`src/rtl/cla_pipe_adder_if.sv`:
```
// Operand/result handshake bundle for cla_pipe_adder.
// CLA_PIPE_OVF_EN adds the registered signed-overflow flag out_ovf.
interface cla_pipe_adder_if #(
    parameter int unsigned WIDTH = 16
) ();
    logic             in_valid;
    logic             in_ready;
    logic [WIDTH-1:0] in_a;
    logic [WIDTH-1:0] in_b;
    logic             in_cin;
    logic             in_sub;
    logic             out_valid;
    logic             out_ready;
    logic [WIDTH-1:0] out_sum;
    logic             out_cout;
`ifdef CLA_PIPE_OVF_EN
    logic             out_ovf;
`endif

    // Upstream producer / downstream consumer side.
    modport master (
        output in_valid, in_a, in_b, in_cin, in_sub, out_ready,
        input  in_ready, out_valid, out_sum, out_cout
`ifdef CLA_PIPE_OVF_EN
        , input out_ovf
`endif
    );

    // Adder side.
    modport slave (
        input  in_valid, in_a, in_b, in_cin, in_sub, out_ready,
        output in_ready, out_valid, out_sum, out_cout
`ifdef CLA_PIPE_OVF_EN
        , output out_ovf
`endif
    );
endinterface

```
`src/rtl/cla_pipe_adder.sv`:
```
// Pipelined carry-lookahead adder/subtractor: STAGES slices of 4-bit CLA groups with a
// registered carry between slices and valid/ready backpressure. Option: CLA_PIPE_OVF_EN.
module cla_pipe_adder #(
    parameter int unsigned WIDTH  = 16,
    parameter int unsigned STAGES = 2
) (
    input logic             clk,
    input logic             rst_n,
    cla_pipe_adder_if.slave bus
);
    localparam int unsigned SW = WIDTH / STAGES;
    localparam int unsigned NG = SW / 4;

    // Returns the carry into every bit of a slice plus the slice carry-out in bit SW.
    function automatic logic [SW:0] cla_slice(input logic [SW-1:0] a, input logic [SW-1:0] b,
                                              input logic cin);
        logic [SW-1:0] g;
        logic [SW-1:0] p;
        logic [NG-1:0] gg;
        logic [NG-1:0] gp;
        logic [NG:0]   gc;
        logic [SW:0]   c;
        logic          acc;
        logic          pp;
        g = a & b;
        p = a ^ b;
        for (int gi = 0; gi < NG; gi++) begin
            acc = 1'b0;
            pp  = 1'b1;
            for (int j = 3; j >= 0; j--) begin
                acc = acc | (pp & g[4*gi+j]);
                pp  = pp & p[4*gi+j];
            end
            gg[gi] = acc;
            gp[gi] = pp;
        end
        // Second level: each group carry is a flat sum-of-products over lower groups.
        gc[0] = cin;
        for (int gi = 0; gi < NG; gi++) begin
            acc = 1'b0;
            pp  = 1'b1;
            for (int j = gi; j >= 0; j--) begin
                acc = acc | (pp & gg[j]);
                pp  = pp & gp[j];
            end
            gc[gi+1] = acc | (pp & cin);
        end
        for (int gi = 0; gi < NG; gi++) begin
            for (int i = 0; i < 4; i++) begin
                acc = 1'b0;
                pp  = 1'b1;
                for (int j = i - 1; j >= 0; j--) begin
                    acc = acc | (pp & g[4*gi+j]);
                    pp  = pp & p[4*gi+j];
                end
                c[4*gi+i] = acc | (pp & gc[gi]);
            end
        end
        c[SW] = gc[NG];
        return c;
    endfunction

    logic [WIDTH-1:0]  b_cond;
    logic              c0;
    logic [STAGES-1:0] valid;
    logic [STAGES:0]   rdy;

    // Subtract is A + ~B + 1; carry-in is forced and in_cin ignored.
    assign b_cond = bus.in_sub ? ~bus.in_b : bus.in_b;
    assign c0     = bus.in_sub | bus.in_cin;

    always_comb begin
        rdy         = '0;
        rdy[STAGES] = bus.out_ready;
        for (int k = STAGES - 1; k >= 0; k--) begin
            rdy[k] = ~valid[k] | rdy[k+1];
        end
    end

    for (genvar k = 0; k < STAGES; k++) begin : g_stage
        localparam int unsigned LoW = (k + 1) * SW;     // completed sum bits after this stage
        localparam int unsigned InW = WIDTH - k * SW;   // unprocessed operand bits entering

        logic [InW-1:0] src_a;
        logic [InW-1:0] src_b;
        logic           src_c;
        logic           src_v;
        logic [SW:0]    cy;
        logic [SW-1:0]  slice_sum;
        logic [LoW-1:0] sum_d;
        logic [LoW-1:0] sum_q;
        logic           carry_q;
        logic           valid_q;

        if (k == 0) begin : g_src
            assign src_a = bus.in_a;
            assign src_b = b_cond;
            assign src_c = c0;
            assign src_v = bus.in_valid;
            assign sum_d = slice_sum;
        end else begin : g_src
            assign src_a = g_stage[k-1].g_hi.a_q;
            assign src_b = g_stage[k-1].g_hi.b_q;
            assign src_c = g_stage[k-1].carry_q;
            assign src_v = g_stage[k-1].valid_q;
            assign sum_d = {slice_sum, g_stage[k-1].sum_q};
        end

        assign cy        = cla_slice(src_a[SW-1:0], src_b[SW-1:0], src_c);
        assign slice_sum = src_a[SW-1:0] ^ src_b[SW-1:0] ^ cy[SW-1:0];
        assign valid[k]  = valid_q;

        // A stage only loads when downstream can take its current contents.
        always_ff @(posedge clk or negedge rst_n) begin
            if (!rst_n) begin
                valid_q <= 1'b0;
                carry_q <= 1'b0;
                sum_q   <= '0;
            end else if (rdy[k]) begin
                valid_q <= src_v;
                if (src_v) begin
                    carry_q <= cy[SW];
                    sum_q   <= sum_d;
                end
            end
        end

        if (InW > SW) begin : g_hi
            logic [InW-SW-1:0] a_q;
            logic [InW-SW-1:0] b_q;

            always_ff @(posedge clk or negedge rst_n) begin
                if (!rst_n) begin
                    a_q <= '0;
                    b_q <= '0;
                end else if (rdy[k] && src_v) begin
                    a_q <= src_a[InW-1:SW];
                    b_q <= src_b[InW-1:SW];
                end
            end
        end
    end

    assign bus.in_ready  = rdy[0];
    assign bus.out_valid = g_stage[STAGES-1].valid_q;
    assign bus.out_sum   = g_stage[STAGES-1].sum_q;
    assign bus.out_cout  = g_stage[STAGES-1].carry_q;

`ifdef CLA_PIPE_OVF_EN
    logic ovf_q;

    // Signed overflow: carry into the MSB differs from carry out of it.
    always_ff @(posedge clk or negedge rst_n) begin
        if (!rst_n) begin
            ovf_q <= 1'b0;
        end else if (rdy[STAGES-1] && g_stage[STAGES-1].src_v) begin
            ovf_q <= g_stage[STAGES-1].cy[SW] ^ g_stage[STAGES-1].cy[SW-1];
        end
    end

    assign bus.out_ovf = ovf_q;
`endif
endmodule
```
`src/flat_wrapper.sv`:
```
// flat-port wrapper written by rule: the top's interface ports become plain ports
module cla_pipe_adder_flat 
#(
    parameter int unsigned WIDTH  = 16,
    parameter int unsigned STAGES = 2
)
  (clk, rst_n, bus_in_valid, bus_in_a, bus_in_b, bus_in_cin, bus_in_sub, bus_out_ready, bus_in_ready, bus_out_valid, bus_out_sum, bus_out_cout);
  cla_pipe_adder_if #(.WIDTH(WIDTH)) bus_i ();
  input logic clk;
  input logic rst_n;
  input wire logic [$bits(bus_i.in_valid)-1:0] bus_in_valid;
  input wire logic [$bits(bus_i.in_a)-1:0] bus_in_a;
  input wire logic [$bits(bus_i.in_b)-1:0] bus_in_b;
  input wire logic [$bits(bus_i.in_cin)-1:0] bus_in_cin;
  input wire logic [$bits(bus_i.in_sub)-1:0] bus_in_sub;
  input wire logic [$bits(bus_i.out_ready)-1:0] bus_out_ready;
  output wire logic [$bits(bus_i.in_ready)-1:0] bus_in_ready;
  output wire logic [$bits(bus_i.out_valid)-1:0] bus_out_valid;
  output wire logic [$bits(bus_i.out_sum)-1:0] bus_out_sum;
  output wire logic [$bits(bus_i.out_cout)-1:0] bus_out_cout;
  assign bus_i.in_valid = bus_in_valid;
  assign bus_i.in_a = bus_in_a;
  assign bus_i.in_b = bus_in_b;
  assign bus_i.in_cin = bus_in_cin;
  assign bus_i.in_sub = bus_in_sub;
  assign bus_i.out_ready = bus_out_ready;
  assign bus_in_ready = bus_i.in_ready;
  assign bus_out_valid = bus_i.out_valid;
  assign bus_out_sum = bus_i.out_sum;
  assign bus_out_cout = bus_i.out_cout;
  cla_pipe_adder #(.WIDTH(WIDTH), .STAGES(STAGES)) u_core (.clk(clk), .rst_n(rst_n), .bus(bus_i));
endmodule
```
`config.mk`:
```
export PLATFORM = asap7
export DESIGN_NAME = cla_pipe_adder_flat
export DESIGN_NICKNAME = d
export VERILOG_FILES = /design/src/rtl/cla_pipe_adder_if.sv /design/src/rtl/cla_pipe_adder.sv /design/src/flat_wrapper.sv
export SDC_FILE = /design/constraint.sdc
export NUM_CORES = 1
export LEC_CHECK = 0
export ABC_CLOCK_PERIOD_IN_PS = 403
export BUFFER_PORTS_ARGS = -buffer_cell BUFx2_ASAP7_75t_R
export CAP_MARGIN = 20
export CORE_MARGIN = 1
export CORE_UTILIZATION = 40
export CORNER = TC
export DETAILED_ROUTE_END_ITERATION = 10
export GPL_TIMING_DRIVEN = 1
export PLACE_DENSITY = 0.69
export SLEW_MARGIN = 10
export SYNTH_ARGS = -nofsm -noshare
export SYNTH_HDL_FRONTEND = slang
export SYNTH_SLANG_ARGS = --single-unit
export TNS_END_PERCENT = 10
```
`constraint.sdc`:
```
# times in ps, capacitances in fF
create_clock -name clk -period 403 [get_ports clk]
set_clock_uncertainty 5 [all_clocks]
set_input_delay 0 -clock clk [delete_from_list [all_inputs] [get_ports clk]]
set_output_delay 0 -clock clk [all_outputs]
set_load 1 [all_outputs]
```
==> results of run 1 <==
## layout make-up
| cell class | instances | area share [%] |
|---|---|---|
| Clock inverter | 2 | 0.269 |
| Clock buffer | 5 | 0.672 |
| Inverter | 37 | 3.09 |
| Timing Repair Buffer | 118 | 15.9 |
| Tie cell | 44 | 3.55 |
| Tap cell | 74 | 3.98 |
| Multi-Input combinational cell | 190 | 41.8 |
| Sequential cell | 44 | 30.7 |
## stage by stage
stage                     util (%)  instances  hold slack (ps)  total power, W  cell area [sq um]
after global placement        48.5        448             11.7        0.000385               49.5
after CTS                     53.2        514            0.139        0.000453               54.3
after floorplan                  -        327            -26.2        0.000342               43.9
after global routing          53.2        514           0.0190        0.000469               54.3
after detailed placement      48.5        448             13.1        0.000388               49.5
final                         53.2        514             1.16        0.000450               54.3
## worst max-delay path, cell delays in order, from the launching register on
cell and delay (ps):
DFFASRHQNx1_ASAP7_75t_R 63, INVx1_ASAP7_75t_R 20, FAx1_ASAP7_75t_R 30, MAJx2_ASAP7_75t_R 35
MAJx2_ASAP7_75t_R 30, MAJx2_ASAP7_75t_R 31, FAx1_ASAP7_75t_R 25, XNOR2x2_ASAP7_75t_R 42
XNOR2x2_ASAP7_75t_R 28, AND2x2_ASAP7_75t_R 19, AO21x1_ASAP7_75t_R 15
## sequential cells by signal (all words and copies together) (netlist names)
| name | flops |
|---|---|
| u_core.g_stage.g_hi.a_q | 8 |
| u_core.g_stage.sum_q | 8 |
| u_core.g_stage.valid_q | 1 |
| u_core.g_stage.g_hi.b_q | 8 |
| u_core.bus.out_valid | 1 |
| u_core.bus.out_sum | 16 |
| u_core.bus.out_cout | 1 |
| u_core.g_stage.carry_q | 1 |
## routing by layer
metal  vias to the layer above  share of wire [%]
M6                           0                  0
M1                        1172                  -
M2                        1643                 42
M4                          32                6.7
M5                           0                4.4
M3                         122                 47
M7                           -                  0
## logic make-up after synthesis
family                   synth area share (%)
AO/OA/AOI/OAI                            20.1
XOR/XNOR                                 13.4
adder cells (fa/ha/maj)                  5.75
buffers and inverters                    6.31
flip-flops                               39.7
other                                   0.104
AND/OR/NAND/NOR                          14.6
## worst max path at each step
stage / depth (start not counted) / end / startpoint / slack (ps)
after detailed placement: 10 / u_core.bus.out_sum[13]$_DFFE_PN0P_ / u_core.g_stage[0].g_hi.a_q[0]$_DFFE_PN0P_ / 54
after CTS: 10 / u_core.bus.out_sum[13]$_DFFE_PN0P_ / u_core.g_stage[0].g_hi.a_q[0]$_DFFE_PN0P_ / 45
after floorplan: 10 / u_core.bus.out_sum[13]$_DFFE_PN0P_ / u_core.g_stage[0].g_hi.a_q[0]$_DFFE_PN0P_ / 61
after global placement: 10 / u_core.bus.out_sum[13]$_DFFE_PN0P_ / u_core.g_stage[0].g_hi.a_q[0]$_DFFE_PN0P_ / 56
final: 10 / u_core.bus.out_sum[13]$_DFFE_PN0P_ / u_core.g_stage[0].g_hi.a_q[0]$_DFFE_PN0P_ / 43
after global routing: 10 / u_core.bus.out_sum[13]$_DFFE_PN0P_ / u_core.g_stage[0].g_hi.a_q[0]$_DFFE_PN0P_ / 36
## layout by cell type, fill, tap and decap left out
cell / count
AO221x1_ASAP7_75t_R: 1
OA31x2_ASAP7_75t_R: 2
INVx2_ASAP7_75t_R: 1
OR2x2_ASAP7_75t_R: 4
AO31x2_ASAP7_75t_R: 2
INVx4_ASAP7_75t_R: 1
BUFx2_ASAP7_75t_R: 120
XNOR2x2_ASAP7_75t_R: 13
BUFx3_ASAP7_75t_R: 3
AND3x1_ASAP7_75t_R: 7
XOR2x1_ASAP7_75t_R: 1
OA211x2_ASAP7_75t_R: 7
NAND2x1_ASAP7_75t_R: 23
AOI21x1_ASAP7_75t_R: 3
OR3x1_ASAP7_75t_R: 6
INVx3_ASAP7_75t_R: 2
NAND3x1_ASAP7_75t_R: 2
DFFASRHQNx1_ASAP7_75t_R: 44
INVx1_ASAP7_75t_R: 35
AO22x1_ASAP7_75t_R: 3
AO21x1_ASAP7_75t_R: 23
XOR2x2_ASAP7_75t_R: 20
OAI21x1_ASAP7_75t_R: 2
FAx1_ASAP7_75t_R: 8
XNOR2x1_ASAP7_75t_R: 1
NOR2x1_ASAP7_75t_R: 12
MAJx2_ASAP7_75t_R: 6
OAI22x1_ASAP7_75t_R: 2
AOI211x1_ASAP7_75t_R: 2
AND2x2_ASAP7_75t_R: 11
OA22x2_ASAP7_75t_R: 5
OA21x2_ASAP7_75t_R: 22
NOR3x1_ASAP7_75t_R: 2
TIEHIx1_ASAP7_75t_R: 44
## power by group
group	internal, W	leakage, nW	switching, W
sequential	0.000162	8.00	0.0000225
clock	0.0000148	0.495	0.0000410
combinational	0.000120	25.9	0.0000896
total	0.000297	34.4	0.000153
## what timing repair did
item / CTS / global route
setup buffers: 0 / 0
hold buffers: 59 / 0
hold endpoints to repair: 75 / 0
==> metrics.txt, run 1 <==
# TYPE chip_impl_metric gauge
chip_impl_metric{name="detail_route.wl_per_cell",unit="microns"} 1.43
chip_impl_metric{name="tritoncts_num_sinks",unit=""} 44
chip_impl_metric{name="setup_viol",unit=""} 0
chip_impl_metric{name="first_global_vias",unit=""} 2937
chip_impl_info{name="synth_commonest_cells",value="44 x DFFASRHQNx1_ASAP7_75t_R, 35 x INVx1_ASAP7_75t_R, 23 x AO21x1_ASAP7_75t_R, 23 x NAND2x1_ASAP7_75t_R, 22 x OA21x2_ASAP7_75t_R"} 1
chip_impl_metric{name="arrival",unit="ps"} 395
chip_impl_metric{name="synth_cell_types",unit=""} 34
chip_impl_info{name="type_of_the_worst_min_delay_path",value="in2async"} 1
chip_impl_metric{name="grt_first_pass_wirelength",unit="microns"} 1260
chip_impl_metric{name="placementRows",unit=""} 37
chip_impl_metric{name="max-vdd-ir-drop",unit="mV"} 3.37
chip_impl_metric{name="coreArea",unit="sq um"} 102
chip_impl_info{name="r2r-start",value="u_core.g_stage[0].g_hi.a_q[0]$_DFFE_PN0P_"} 1
chip_impl_metric{name="cp_data_required_time",unit="ps"} 438
chip_impl_metric{name="fillers",unit=""} 568
chip_impl_metric{name="finalCriticalPeriod",unit="ps"} 360
chip_impl_metric{name="routed-wl-m4",unit="microns"} 49
chip_impl_info{name="synth.top_cells.by_area",value="DFFASRHQNx1_ASAP7_75t_R 40%, XOR2x2_ASAP7_75t_R 7.6%, OA21x2_ASAP7_75t_R 5.3%"} 1
chip_impl_metric{name="multi_input_combinational_cell_area",unit="sq um"} 22.7
chip_impl_metric{name="wl",unit="microns"} 734
chip_impl_metric{name="synth.yosys.seq_area_share",unit="%"} 39.7
chip_impl_metric{name="yosys.area.top_type_share",unit="%"} 39.7
chip_impl_metric{name="ff2ff_path_depth",unit=""} 10
chip_impl_metric{name="cts.path.max_buffers",unit=""} 2
chip_impl_metric{name="drt-vias-per-instance",unit=""} 5.78
chip_impl_info{name="dominantRegCellSynth",value="DFFASRHQNx1_ASAP7_75t_R"} 1
chip_impl_metric{name="final.setup.worst_slack",unit="ps"} 42.6
chip_impl_metric{name="power_density",unit="nW/um^2"} 8290
chip_impl_metric{name="synth_area_per_cell",unit="sq um"} 0.148
chip_impl_metric{name="timing.final.crit_share",unit="%"} 89.4
chip_impl_metric{name="largest_net_degree_at_the_start_of_global_routing",unit=""} 45
chip_impl_metric{name="critical_path_peak_fanout",unit=""} 2
chip_impl_metric{name="syn_inst",unit=""} 284
chip_impl_info{name="grt_busiest_layer",value="M2"} 1
chip_impl_metric{name="initial_utilization",unit="%"} 41.3
chip_impl_metric{name="clock_tree.htree_level_count",unit=""} 2
chip_impl_metric{name="firstDrtPassIters",unit=""} 3
chip_impl_metric{name="top_level_ports",unit=""} 57
chip_impl_metric{name="global_route_overflow",unit=""} 0
chip_impl_metric{name="detail_route.iter0.violations",unit=""} 44
chip_impl_metric{name="post_synth_instance_area",unit="sq um"} 42.1
chip_impl_info{name="worst_r2r_endpoint",value="u_core.bus.out_sum[13]$_DFFE_PN0P_"} 1
chip_impl_metric{name="global_route.usage.m4",unit="%"} 1.95
chip_impl_metric{name="nNetsFinal",unit=""} 486
chip_impl_metric{name="dieHeight",unit="microns"} 12.3
chip_impl_metric{name="wl_m2",unit="microns"} 306
chip_impl_metric{name="globalRouteTotalUtil",unit="%"} 6.32
chip_impl_metric{name="die_width",unit="microns"} 12.3
chip_impl_info{name="crit_type",value="reg2reg"} 1
chip_impl_metric{name="synth_seq_cells",unit=""} 44
chip_impl_metric{name="hold_viol_final",unit=""} 0
chip_impl_metric{name="floorplan.die_area",unit="sq um"} 150
chip_impl_metric{name="routabilityCongestion",unit=""} 0.498
chip_impl_info{name="outcome",value="finished clean"} 1
chip_impl_metric{name="postRouteAntennaNets",unit=""} 0
chip_impl_metric{name="max_slew.worst_pin.slew",unit="ps"} 196
chip_impl_info{name="yosys.cell_count.top_type",value="DFFASRHQNx1_ASAP7_75t_R"} 1
chip_impl_metric{name="cts_resized",unit=""} 0
chip_impl_metric{name="asyncSetResetFlopFracSynth",unit="%"} 100
chip_impl_info{name="worst_setup_path_start_kind",value="register"} 1
chip_impl_metric{name="place_hpwl",unit="microns"} 567
chip_impl_metric{name="pre_cts_ws",unit="ps"} 53.7
chip_impl_metric{name="via_count",unit=""} 2969
chip_impl_metric{name="worstSkewPairLatency",unit="ps"} 57
chip_impl_metric{name="timing.max_slew.rel_slack",unit="%"} 38.6
chip_impl_metric{name="seq_area",unit="sq um"} 16.7
chip_impl_metric{name="final_layout_size_suffix_gt1_share",unit="%"} 49.8
chip_impl_metric{name="area.growth.synth_to_final",unit="%"} 29.0
chip_impl_metric{name="numCtsBuffers",unit=""} 5
chip_impl_metric{name="timing.setup.tns",unit="ps"} 0
chip_impl_metric{name="synth_warnings",unit=""} 1
chip_impl_metric{name="slew_viol_final",unit=""} 0
chip_impl_metric{name="antenna-diode-count",unit=""} 0
chip_impl_metric{name="grtUsagem2",unit="%"} 14.5
chip_impl_info{name="cts_tree",value="done"} 1
chip_impl_metric{name="max_cap_viol_count",unit=""} 0
chip_impl_metric{name="post-route-drc-count",unit=""} 0
chip_impl_metric{name="clk_pin_slew_worst_paths",unit="ps"} 41
chip_impl_metric{name="f_max",unit="GHz"} 2.78
chip_impl_metric{name="gr-usage-m3",unit="%"} 12.4
chip_impl_metric{name="port_buffers",unit=""} 56
chip_impl_metric{name="setup.reg_to_reg.worst_slack",unit="ps"} 43
chip_impl_metric{name="m3WireLength",unit="microns"} 347
chip_impl_metric{name="static-leakage-power",unit="nW"} 34.4
chip_impl_info{name="rsz_0062_raised_after_global_routing",value="no"} 1
chip_impl_info{name="synth_area_leader_cell",value="DFFASRHQNx1_ASAP7_75t_R"} 1
chip_impl_info{name="cts_root_buf",value="BUFx2_ASAP7_75t_R"} 1
chip_impl_info{name="critPathCaptureType",value="register"} 1
(Power assumes the default switching activity.)
==> run 2: changes to the inputs <==
--- a/config.mk
+++ b/config.mk
@@ -8,12 +8,14 @@
 export ABC_CLOCK_PERIOD_IN_PS = 403
 export BUFFER_PORTS_ARGS = -buffer_cell BUFx2_ASAP7_75t_R
 export CAP_MARGIN = 20
+export CELL_PAD_IN_SITES_DETAIL_PLACEMENT = 0
+export CELL_PAD_IN_SITES_GLOBAL_PLACEMENT = 2
 export CORE_MARGIN = 1
-export CORE_UTILIZATION = 40
+export CORE_UTILIZATION = 38
 export CORNER = TC
 export DETAILED_ROUTE_END_ITERATION = 10
 export GPL_TIMING_DRIVEN = 1
-export PLACE_DENSITY = 0.69
+export PLACE_DENSITY = 0.88
 export SLEW_MARGIN = 10
 export SYNTH_ARGS = -nofsm -noshare
 export SYNTH_HDL_FRONTEND = slang
==> run 2 against run 1 <==
Effect of this change: the flow now finishes with violations (hold timing); non-clock buffer count fell by 2; sequential cell count unchanged; clock power is 16% higher; combinational power about the same; sequential share of layout area fell by 0.058 points; die area is 4.4% higher.
==> metrics.txt, run 2 (same netlist as run 1, synthesis figures left out) <==
# TYPE chip_impl_metric gauge
chip_impl_metric{name="via_count",unit=""} 2903
chip_impl_metric{name="timing.final.crit_share",unit="%"} 87.8
chip_impl_info{name="failing_checks",value="hold timing"} 1
chip_impl_metric{name="cp_data_required_time",unit="ps"} 438
chip_impl_metric{name="first_global_vias",unit=""} 2827
chip_impl_metric{name="dieHeight",unit="microns"} 12.5
chip_impl_info{name="layout_common_cells",value="119 x BUFx2_ASAP7_75t_R, 44 x DFFASRHQNx1_ASAP7_75t_R, 44 x TIEHIx1_ASAP7_75t_R"} 1
chip_impl_info{name="layout.cells.most_common",value="BUFx2_ASAP7_75t_R"} 1
chip_impl_metric{name="power_density",unit="nW/um^2"} 8410
chip_impl_metric{name="clk_pin_slew_worst_paths",unit="ps"} 39
chip_impl_metric{name="globalRouteTotalUtil",unit="%"} 6.09
chip_impl_metric{name="routed-wl-m4",unit="microns"} 56
chip_impl_info{name="cts_tree",value="done"} 1
chip_impl_metric{name="global_route_overflow",unit=""} 0
chip_impl_metric{name="utilization",unit="%"} 50.6
chip_impl_metric{name="max_slew.worst_pin.slew",unit="ps"} 194
chip_impl_info{name="crit_type",value="reg2reg"} 1
chip_impl_metric{name="max_cap_viol_count",unit=""} 0
chip_impl_metric{name="numCtsBuffers",unit=""} 5
chip_impl_info{name="critPathCaptureType",value="register"} 1
chip_impl_metric{name="finalCriticalPeriod",unit="ps"} 354
chip_impl_metric{name="tritoncts_num_sinks",unit=""} 44
chip_impl_metric{name="postCtsSetupBuffers",unit=""} 0
chip_impl_metric{name="wl",unit="microns"} 722
chip_impl_metric{name="clock_tree.htree_level_count",unit=""} 2
chip_impl_metric{name="f_max",unit="GHz"} 2.83
chip_impl_metric{name="timing.setup.tns",unit="ps"} 0
chip_impl_metric{name="static-leakage-power",unit="nW"} 34.6
chip_impl_metric{name="postRouteAntennaNets",unit=""} 0
chip_impl_metric{name="floorplan.die_area",unit="sq um"} 157
chip_impl_info{name="rsz_0062_raised_after_global_routing",value="no"} 1
chip_impl_metric{name="worstSkewPairLatency",unit="ps"} 55
chip_impl_metric{name="max-vdd-ir-drop",unit="mV"} 3.39
chip_impl_metric{name="port_buffers",unit=""} 56
chip_impl_metric{name="wl_m2",unit="microns"} 292
chip_impl_metric{name="m3WireLength",unit="microns"} 346
chip_impl_metric{name="hold_viol_final",unit=""} 10
chip_impl_metric{name="cellInternalPower",unit="W"} 0.000307
chip_impl_metric{name="design_power_total",unit="W"} 0.000457
chip_impl_metric{name="final_hold_slack",unit="ps"} -3.34
chip_impl_info{name="type_of_the_worst_min_delay_path",value="in2async"} 1
chip_impl_metric{name="area.growth.synth_to_final",unit="%"} 29.3
chip_impl_metric{name="switching_share",unit="%"} 32.8
chip_impl_metric{name="timing.max_slew.rel_slack",unit="%"} 39.2
chip_impl_metric{name="post-route-drc-count",unit=""} 0
chip_impl_metric{name="cts.path.max_buffers",unit=""} 2
chip_impl_metric{name="power_switching",unit="W"} 0.000150
chip_impl_metric{name="routabilityCongestion",unit=""} 0.511
chip_impl_metric{name="slew_viol_final",unit=""} 0
chip_impl_metric{name="nNetsFinal",unit=""} 484
chip_impl_metric{name="largest_register_ffs",unit=""} 16
chip_impl_metric{name="largest_net_degree_at_the_start_of_global_routing",unit=""} 45
chip_impl_metric{name="place_hpwl",unit="microns"} 559
chip_impl_metric{name="coreArea",unit="sq um"} 107
chip_impl_info{name="worst_setup_path_start_kind",value="register"} 1
chip_impl_metric{name="power_frac_clock",unit="%"} 14.1
chip_impl_metric{name="drt-vias-per-instance",unit=""} 5.64
chip_impl_metric{name="die_width",unit="microns"} 12.5
chip_impl_metric{name="top_level_ports",unit=""} 57
chip_impl_metric{name="grt_first_pass_wirelength",unit="microns"} 1240
chip_impl_metric{name="final_layout_size_suffix_gt1_share",unit="%"} 49.7
chip_impl_metric{name="critical_path_peak_fanout",unit=""} 2
chip_impl_metric{name="combinational_share_of_power",unit="%"} 45.5
chip_impl_metric{name="firstDrtPassIters",unit=""} 4
chip_impl_metric{name="antenna-diode-count",unit=""} 0
chip_impl_metric{name="setup_viol",unit=""} 0
chip_impl_info{name="outcome",value="complete, but fails checks"} 1
chip_impl_metric{name="detail_route.wl_per_cell",unit="microns"} 1.40
chip_impl_metric{name="share_seq_of_total_power",unit="%"} 40.4
chip_impl_metric{name="initial_utilization",unit="%"} 39.1
chip_impl_info{name="cts_root_buf",value="BUFx2_ASAP7_75t_R"} 1
chip_impl_metric{name="arrival",unit="ps"} 389
chip_impl_metric{name="detail_route.iter0.violations",unit=""} 75
chip_impl_metric{name="placementRows",unit=""} 38
[run 2: cell count changes in the layout (fill, tap and decap cells not counted), sizes merged]
cell	change
BUF	+1
INV	-2
[run 2: worst max-delay path, cell delays in order, from the launching register on]
cell                     delay [ps]
DFFASRHQNx1_ASAP7_75t_R          62
INVx1_ASAP7_75t_R                21
FAx1_ASAP7_75t_R                 29
MAJx2_ASAP7_75t_R                35
MAJx2_ASAP7_75t_R                30
MAJx2_ASAP7_75t_R                31
FAx1_ASAP7_75t_R                 24
XNOR2x2_ASAP7_75t_R              42
XNOR2x2_ASAP7_75t_R              28
AND2x2_ASAP7_75t_R               19
AO21x1_ASAP7_75t_R               16
[run 2: power groups by stage]
stage,clock (W),sequential [W],combinational (W)
3_5_place_dp,0,0.000189,0.000199
4_1_cts,0.0000654,0.000185,0.000210
3_3_place_gp,0,0.000189,0.000197
6_report,0.0000646,0.000185,0.000208
5_1_grt,0.0000697,0.000187,0.000221
2_1_floorplan,0,0.000186,0.000156
[run 2: worst paths after layout]
check | startpoint | endpoint | slack (ps) | cells past startpoint
setup / recovery | u_core.g_stage[0].g_hi.a_q[0]$_DFFE_PN0P_ | u_core.bus.out_sum[13]$_DFFE_PN0P_ | 49 | 10
hold / removal | rst_n | u_core.bus.out_sum[12]$_DFFE_PN0P_ | -3 | 3
setup reg to reg | u_core.g_stage[0].g_hi.a_q[0]$_DFFE_PN0P_ | u_core.bus.out_sum[13]$_DFFE_PN0P_ | 49 | 10
hold reg to reg | u_core.bus.out_cout$_DFFE_PN0P_ | u_core.bus.out_cout$_DFFE_PN0P_ | 50 | 1
max in group asynchronous | rst_n | u_core.g_stage[0].g_hi.a_q[2]$_DFFE_PN0P_ | 347 | 3
min in group clk | bus_in_b[1] | u_core.g_stage[0].sum_q[1]$_DFFE_PN0P_ | 0 | 5
[run 2: repair_timing]
item,CTS,global route
resized for setup,0,0
hold buffers,56,0
setup endpoints to repair,0,0
hold endpoints to repair,69,0
[run 2: cell type report]
type / count / area [sq um]
clock buffers: 8 / 0.685
fillers: 617 / 53.1
inverters: 37 / 1.68
multi-input cells: 190 / 22.7
flip-flops and latches: 44 / 16.7
well taps: 76 / 2.22
tie cells: 44 / 1.92
repair buffers: 116 / 8.51
[run 2: routing by layer]
layer  vias up  track usage [%]  share of wire (%)
M5           0             1.78                3.6
M3         118             11.9                 48
M1        1169                -                  -
M6           0                0                  0
M7           -                0                  0
M2        1585             14.3                 40
M4          31             1.90                7.8
[run 2: through the flow]
stage / std cells / setup slack [ps] / cell area [sq um]
6_report: 515 / 49.4 / 54.4
5_1_grt: 515 / 34.5 / 54.4
2_1_floorplan: 327 / 61.4 / 43.9
3_3_place_gp: 451 / 55.8 / 49.6
4_1_cts: 515 / 48.1 / 54.4
3_5_place_dp: 451 / 51.9 / 49.6
==> run 3: changes to the inputs <==
--- a/config.mk
+++ b/config.mk
@@ -15,7 +15,7 @@
 export CORNER = TC
 export DETAILED_ROUTE_END_ITERATION = 10
 export GPL_TIMING_DRIVEN = 1
-export PLACE_DENSITY = 0.88
+export PLACE_DENSITY = 0.9
 export SLEW_MARGIN = 10
 export SYNTH_ARGS = -nofsm -noshare
 export SYNTH_HDL_FRONTEND = slang
==> run 3 against run 2 <==
Effect of this change: the run still ends with hold timing unresolved; first-iteration DRC count decreased by 45%; total power increased by 1.0%; clock-buffer cell count decreased by 1; hold slack improved by 2.0 ps; core utilization is 0.37 points higher; highest routed layer unchanged; critical endpoint unchanged; routed wire length increased by 1.9%; largest power group unchanged; combinational power barely moved; sequential share of layout area down 0.22 points; sequential power about the same.
==> metrics.txt, run 3 (same netlist as run 1, synthesis figures left out) <==
# TYPE chip_impl_metric gauge
chip_impl_metric{name="via_count",unit=""} 2941
chip_impl_metric{name="ff2ff_path_depth",unit=""} 10
chip_impl_metric{name="f_max",unit="GHz"} 2.78
chip_impl_metric{name="die_width",unit="microns"} 12.5
chip_impl_info{name="setup.worst_path.start",value="u_core.g_stage[0].g_hi.a_q[0]$_DFFE_PN0P_"} 1
chip_impl_metric{name="setup_viol",unit=""} 0
chip_impl_metric{name="wl_m2",unit="microns"} 305
chip_impl_metric{name="numCtsBuffers",unit=""} 5
chip_impl_metric{name="m3WireLength",unit="microns"} 348
chip_impl_info{name="critPathCaptureType",value="register"} 1
chip_impl_info{name="worst_r2r_endpoint",value="u_core.bus.out_sum[13]$_DFFE_PN0P_"} 1
chip_impl_info{name="cts_tree",value="done"} 1
chip_impl_metric{name="grt_first_pass_wirelength",unit="microns"} 1200
chip_impl_metric{name="largest_net_degree_at_the_start_of_global_routing",unit=""} 45
chip_impl_metric{name="wl",unit="microns"} 736
chip_impl_metric{name="postRouteAntennaNets",unit=""} 0
chip_impl_metric{name="arrival",unit="ps"} 393
chip_impl_info{name="layout_common_cells",value="123 x BUFx2_ASAP7_75t_R, 44 x DFFASRHQNx1_ASAP7_75t_R, 44 x TIEHIx1_ASAP7_75t_R"} 1
chip_impl_metric{name="detailed_place.area",unit="sq um"} 49.6
chip_impl_info{name="outcome",value="complete, but fails checks"} 1
chip_impl_metric{name="final_layout_size_suffix_gt1_share",unit="%"} 50.2
chip_impl_metric{name="max_cap_viol_count",unit=""} 0
chip_impl_info{name="rsz_0062_raised_after_global_routing",value="no"} 1
chip_impl_metric{name="setup.reg_to_reg.worst_slack",unit="ps"} 44
chip_impl_metric{name="cts_resized",unit=""} 0
chip_impl_metric{name="drt-vias-per-instance",unit=""} 5.66
chip_impl_metric{name="finalCriticalPeriod",unit="ps"} 359
chip_impl_metric{name="global_route_overflow",unit=""} 0
chip_impl_metric{name="clock_tree.htree_level_count",unit=""} 2
chip_impl_metric{name="coreArea",unit="sq um"} 107
chip_impl_info{name="failing_checks",value="hold timing"} 1
chip_impl_info{name="cts_root_buf",value="BUFx2_ASAP7_75t_R"} 1
chip_impl_metric{name="firstDrtPassIters",unit=""} 3
chip_impl_metric{name="nNetsFinal",unit=""} 489
chip_impl_metric{name="cts.path.max_buffers",unit=""} 2
chip_impl_metric{name="port_buffers",unit=""} 56
chip_impl_metric{name="placementRows",unit=""} 38
chip_impl_metric{name="dieHeight",unit="microns"} 12.5
chip_impl_info{name="type_of_the_worst_min_delay_path",value="in2async"} 1
chip_impl_metric{name="globalRouteTotalUtil",unit="%"} 5.91
chip_impl_metric{name="initial_utilization",unit="%"} 39.1
chip_impl_info{name="crit_path_end",value="u_core.bus.out_sum[13]$_DFFE_PN0P_"} 1
chip_impl_info{name="path_cells",value="INVx1 -> FAx1 -> MAJx2 -> MAJx2 -> MAJx2 -> FAx1 -> XNOR2x2 -> XNOR2x2 -> AND2x2 -> AO21x1"} 1
chip_impl_info{name="cp_slowest_cell",value="DFFASRHQNx1_ASAP7_75t_R"} 1
chip_impl_info{name="worst_setup_path_start_kind",value="register"} 1
chip_impl_metric{name="postCtsSetupBuffers",unit=""} 0
chip_impl_metric{name="routed-wl-m4",unit="microns"} 52
chip_impl_metric{name="routabilityCongestion",unit=""} 0.508
chip_impl_metric{name="slew_viol_final",unit=""} 0
chip_impl_metric{name="post-route-drc-count",unit=""} 0
chip_impl_metric{name="cts.hold.buffers_added",unit=""} 56
chip_impl_metric{name="max-vdd-ir-drop",unit="mV"} 2.71
chip_impl_metric{name="pre_cts_ws",unit="ps"} 51.3
chip_impl_metric{name="timing.setup.tns",unit="ps"} 0
chip_impl_metric{name="top_level_ports",unit=""} 57
chip_impl_metric{name="timing.max_slew.rel_slack",unit="%"} 37.7
chip_impl_info{name="crit_type",value="reg2reg"} 1
chip_impl_metric{name="power_density",unit="nW/um^2"} 8440
chip_impl_metric{name="max_slew.worst_pin.slew",unit="ps"} 199
chip_impl_metric{name="final_hold_slack",unit="ps"} -1.32
chip_impl_metric{name="timing.final.crit_share",unit="%"} 89.1
chip_impl_metric{name="hold_viol_final",unit=""} 1
chip_impl_info{name="crit_top_cell",value="MAJx2_ASAP7_75t_R"} 1
chip_impl_metric{name="detail_route.wl_per_cell",unit="microns"} 1.42
chip_impl_metric{name="tritoncts_num_sinks",unit=""} 44
chip_impl_metric{name="design_area",unit="sq um"} 54.8
chip_impl_metric{name="floorplan.die_area",unit="sq um"} 157
chip_impl_metric{name="clk_pin_slew_worst_paths",unit="ps"} 40
chip_impl_metric{name="antenna-diode-count",unit=""} 0
chip_impl_metric{name="critical_path_peak_fanout",unit=""} 2
chip_impl_metric{name="detail_route.iter0.violations",unit=""} 41
chip_impl_metric{name="design_power_total",unit="W"} 0.000462
chip_impl_metric{name="area.growth.synth_to_final",unit="%"} 30.2
chip_impl_metric{name="cp_slowest_stage_delay",unit="ps"} 62
chip_impl_metric{name="first_global_vias",unit=""} 2793
chip_impl_metric{name="final.setup.worst_slack",unit="ps"} 43.9
chip_impl_metric{name="worstSkewPairLatency",unit="ps"} 55
chip_impl_info{name="layout.cells.most_common",value="BUFx2_ASAP7_75t_R"} 1
chip_impl_metric{name="static-leakage-power",unit="nW"} 35.0
chip_impl_info{name="r2r-start",value="u_core.g_stage[0].g_hi.a_q[0]$_DFFE_PN0P_"} 1
chip_impl_metric{name="largest_register_ffs",unit=""} 16
chip_impl_metric{name="cp_data_required_time",unit="ps"} 437
chip_impl_metric{name="place_hpwl",unit="microns"} 559
-- run 3: changes by cell type in the layout (fill, tap and decap cells not counted) --
cell,previous run,this run
BUFx10_ASAP7_75t_R,0,1
BUFx2_ASAP7_75t_R,119,123
BUFx8_ASAP7_75t_R,1,0
INVx3_ASAP7_75t_R,0,1
-- run 3: per-layer routing --
metal | share of wire [%] | track usage [%] | vias to the layer above
M7 | 0 | 0 | -
M2 | 41 | 14.0 | 1609
M6 | 0 | 0 | 0
M5 | 4.1 | 1.86 | 0
M4 | 7.1 | 1.77 | 31
M3 | 47 | 11.5 | 121
M1 | - | - | 1180
-- run 3: cell type report --
| class | count | area (sq um) |
|---|---|---|
| Inverter | 37 | 1.68 |
| Sequential cell | 44 | 16.7 |
| Timing Repair Buffer | 121 | 8.88 |
| Multi-Input combinational cell | 190 | 22.7 |
| Tap cell | 76 | 2.22 |
| Tie cell | 44 | 1.92 |
| Clock inverter | 1 | 0.0729 |
| Clock buffer | 7 | 0.642 |
| Fill cell | 588 | 52.7 |
-- run 3: stage by stage --
step                std cells  util, %
detailed placement        451     46.2
global route              520     51.0
global placement          451     46.2
floorplan                 327        -
finish                    520     51.0
CTS                       515     50.6
-- run 3: report_power, final --
group	switching, W	internal, W
sequential	0.0000227	0.000162
combinational	0.0000891	0.000120
clock	0.0000413	0.0000265
total	0.000153	0.000309
-- run 3: worst max-delay path: cells and delay by family (launching register included) --
kind / cells / cell delay [ps]
buf+inv: 1 / 21
flops: 1 / 62
compound gates: 1 / 15
fa+ha+maj: 5 / 150
xor+xnor: 2 / 70
simple gates: 1 / 19
-- run 3: worst min path at each step --
| stage | end | slack, ps | cells after the start |
|---|---|---|---|
| final | u_core.g_stage[0].g_hi.a_q[6]$_DFFE_PN0P_ | -1 | 3 |
| after CTS | u_core.g_stage[0].g_hi.a_q[3]$_DFFE_PN0P_ | 0.5 | 5 |
| after global placement | u_core.bus.out_valid$_DFFE_PN0P_ | 12 | 2 |
| after floorplan | u_core.bus.out_cout$_DFFE_PN0P_ | -26 | 0 |
| after global routing | u_core.g_stage[0].g_hi.a_q[7]$_DFFE_PN0P_ | 0.8 | 5 |
| after detailed placement | u_core.bus.out_valid$_DFFE_PN0P_ | 13 | 2 |
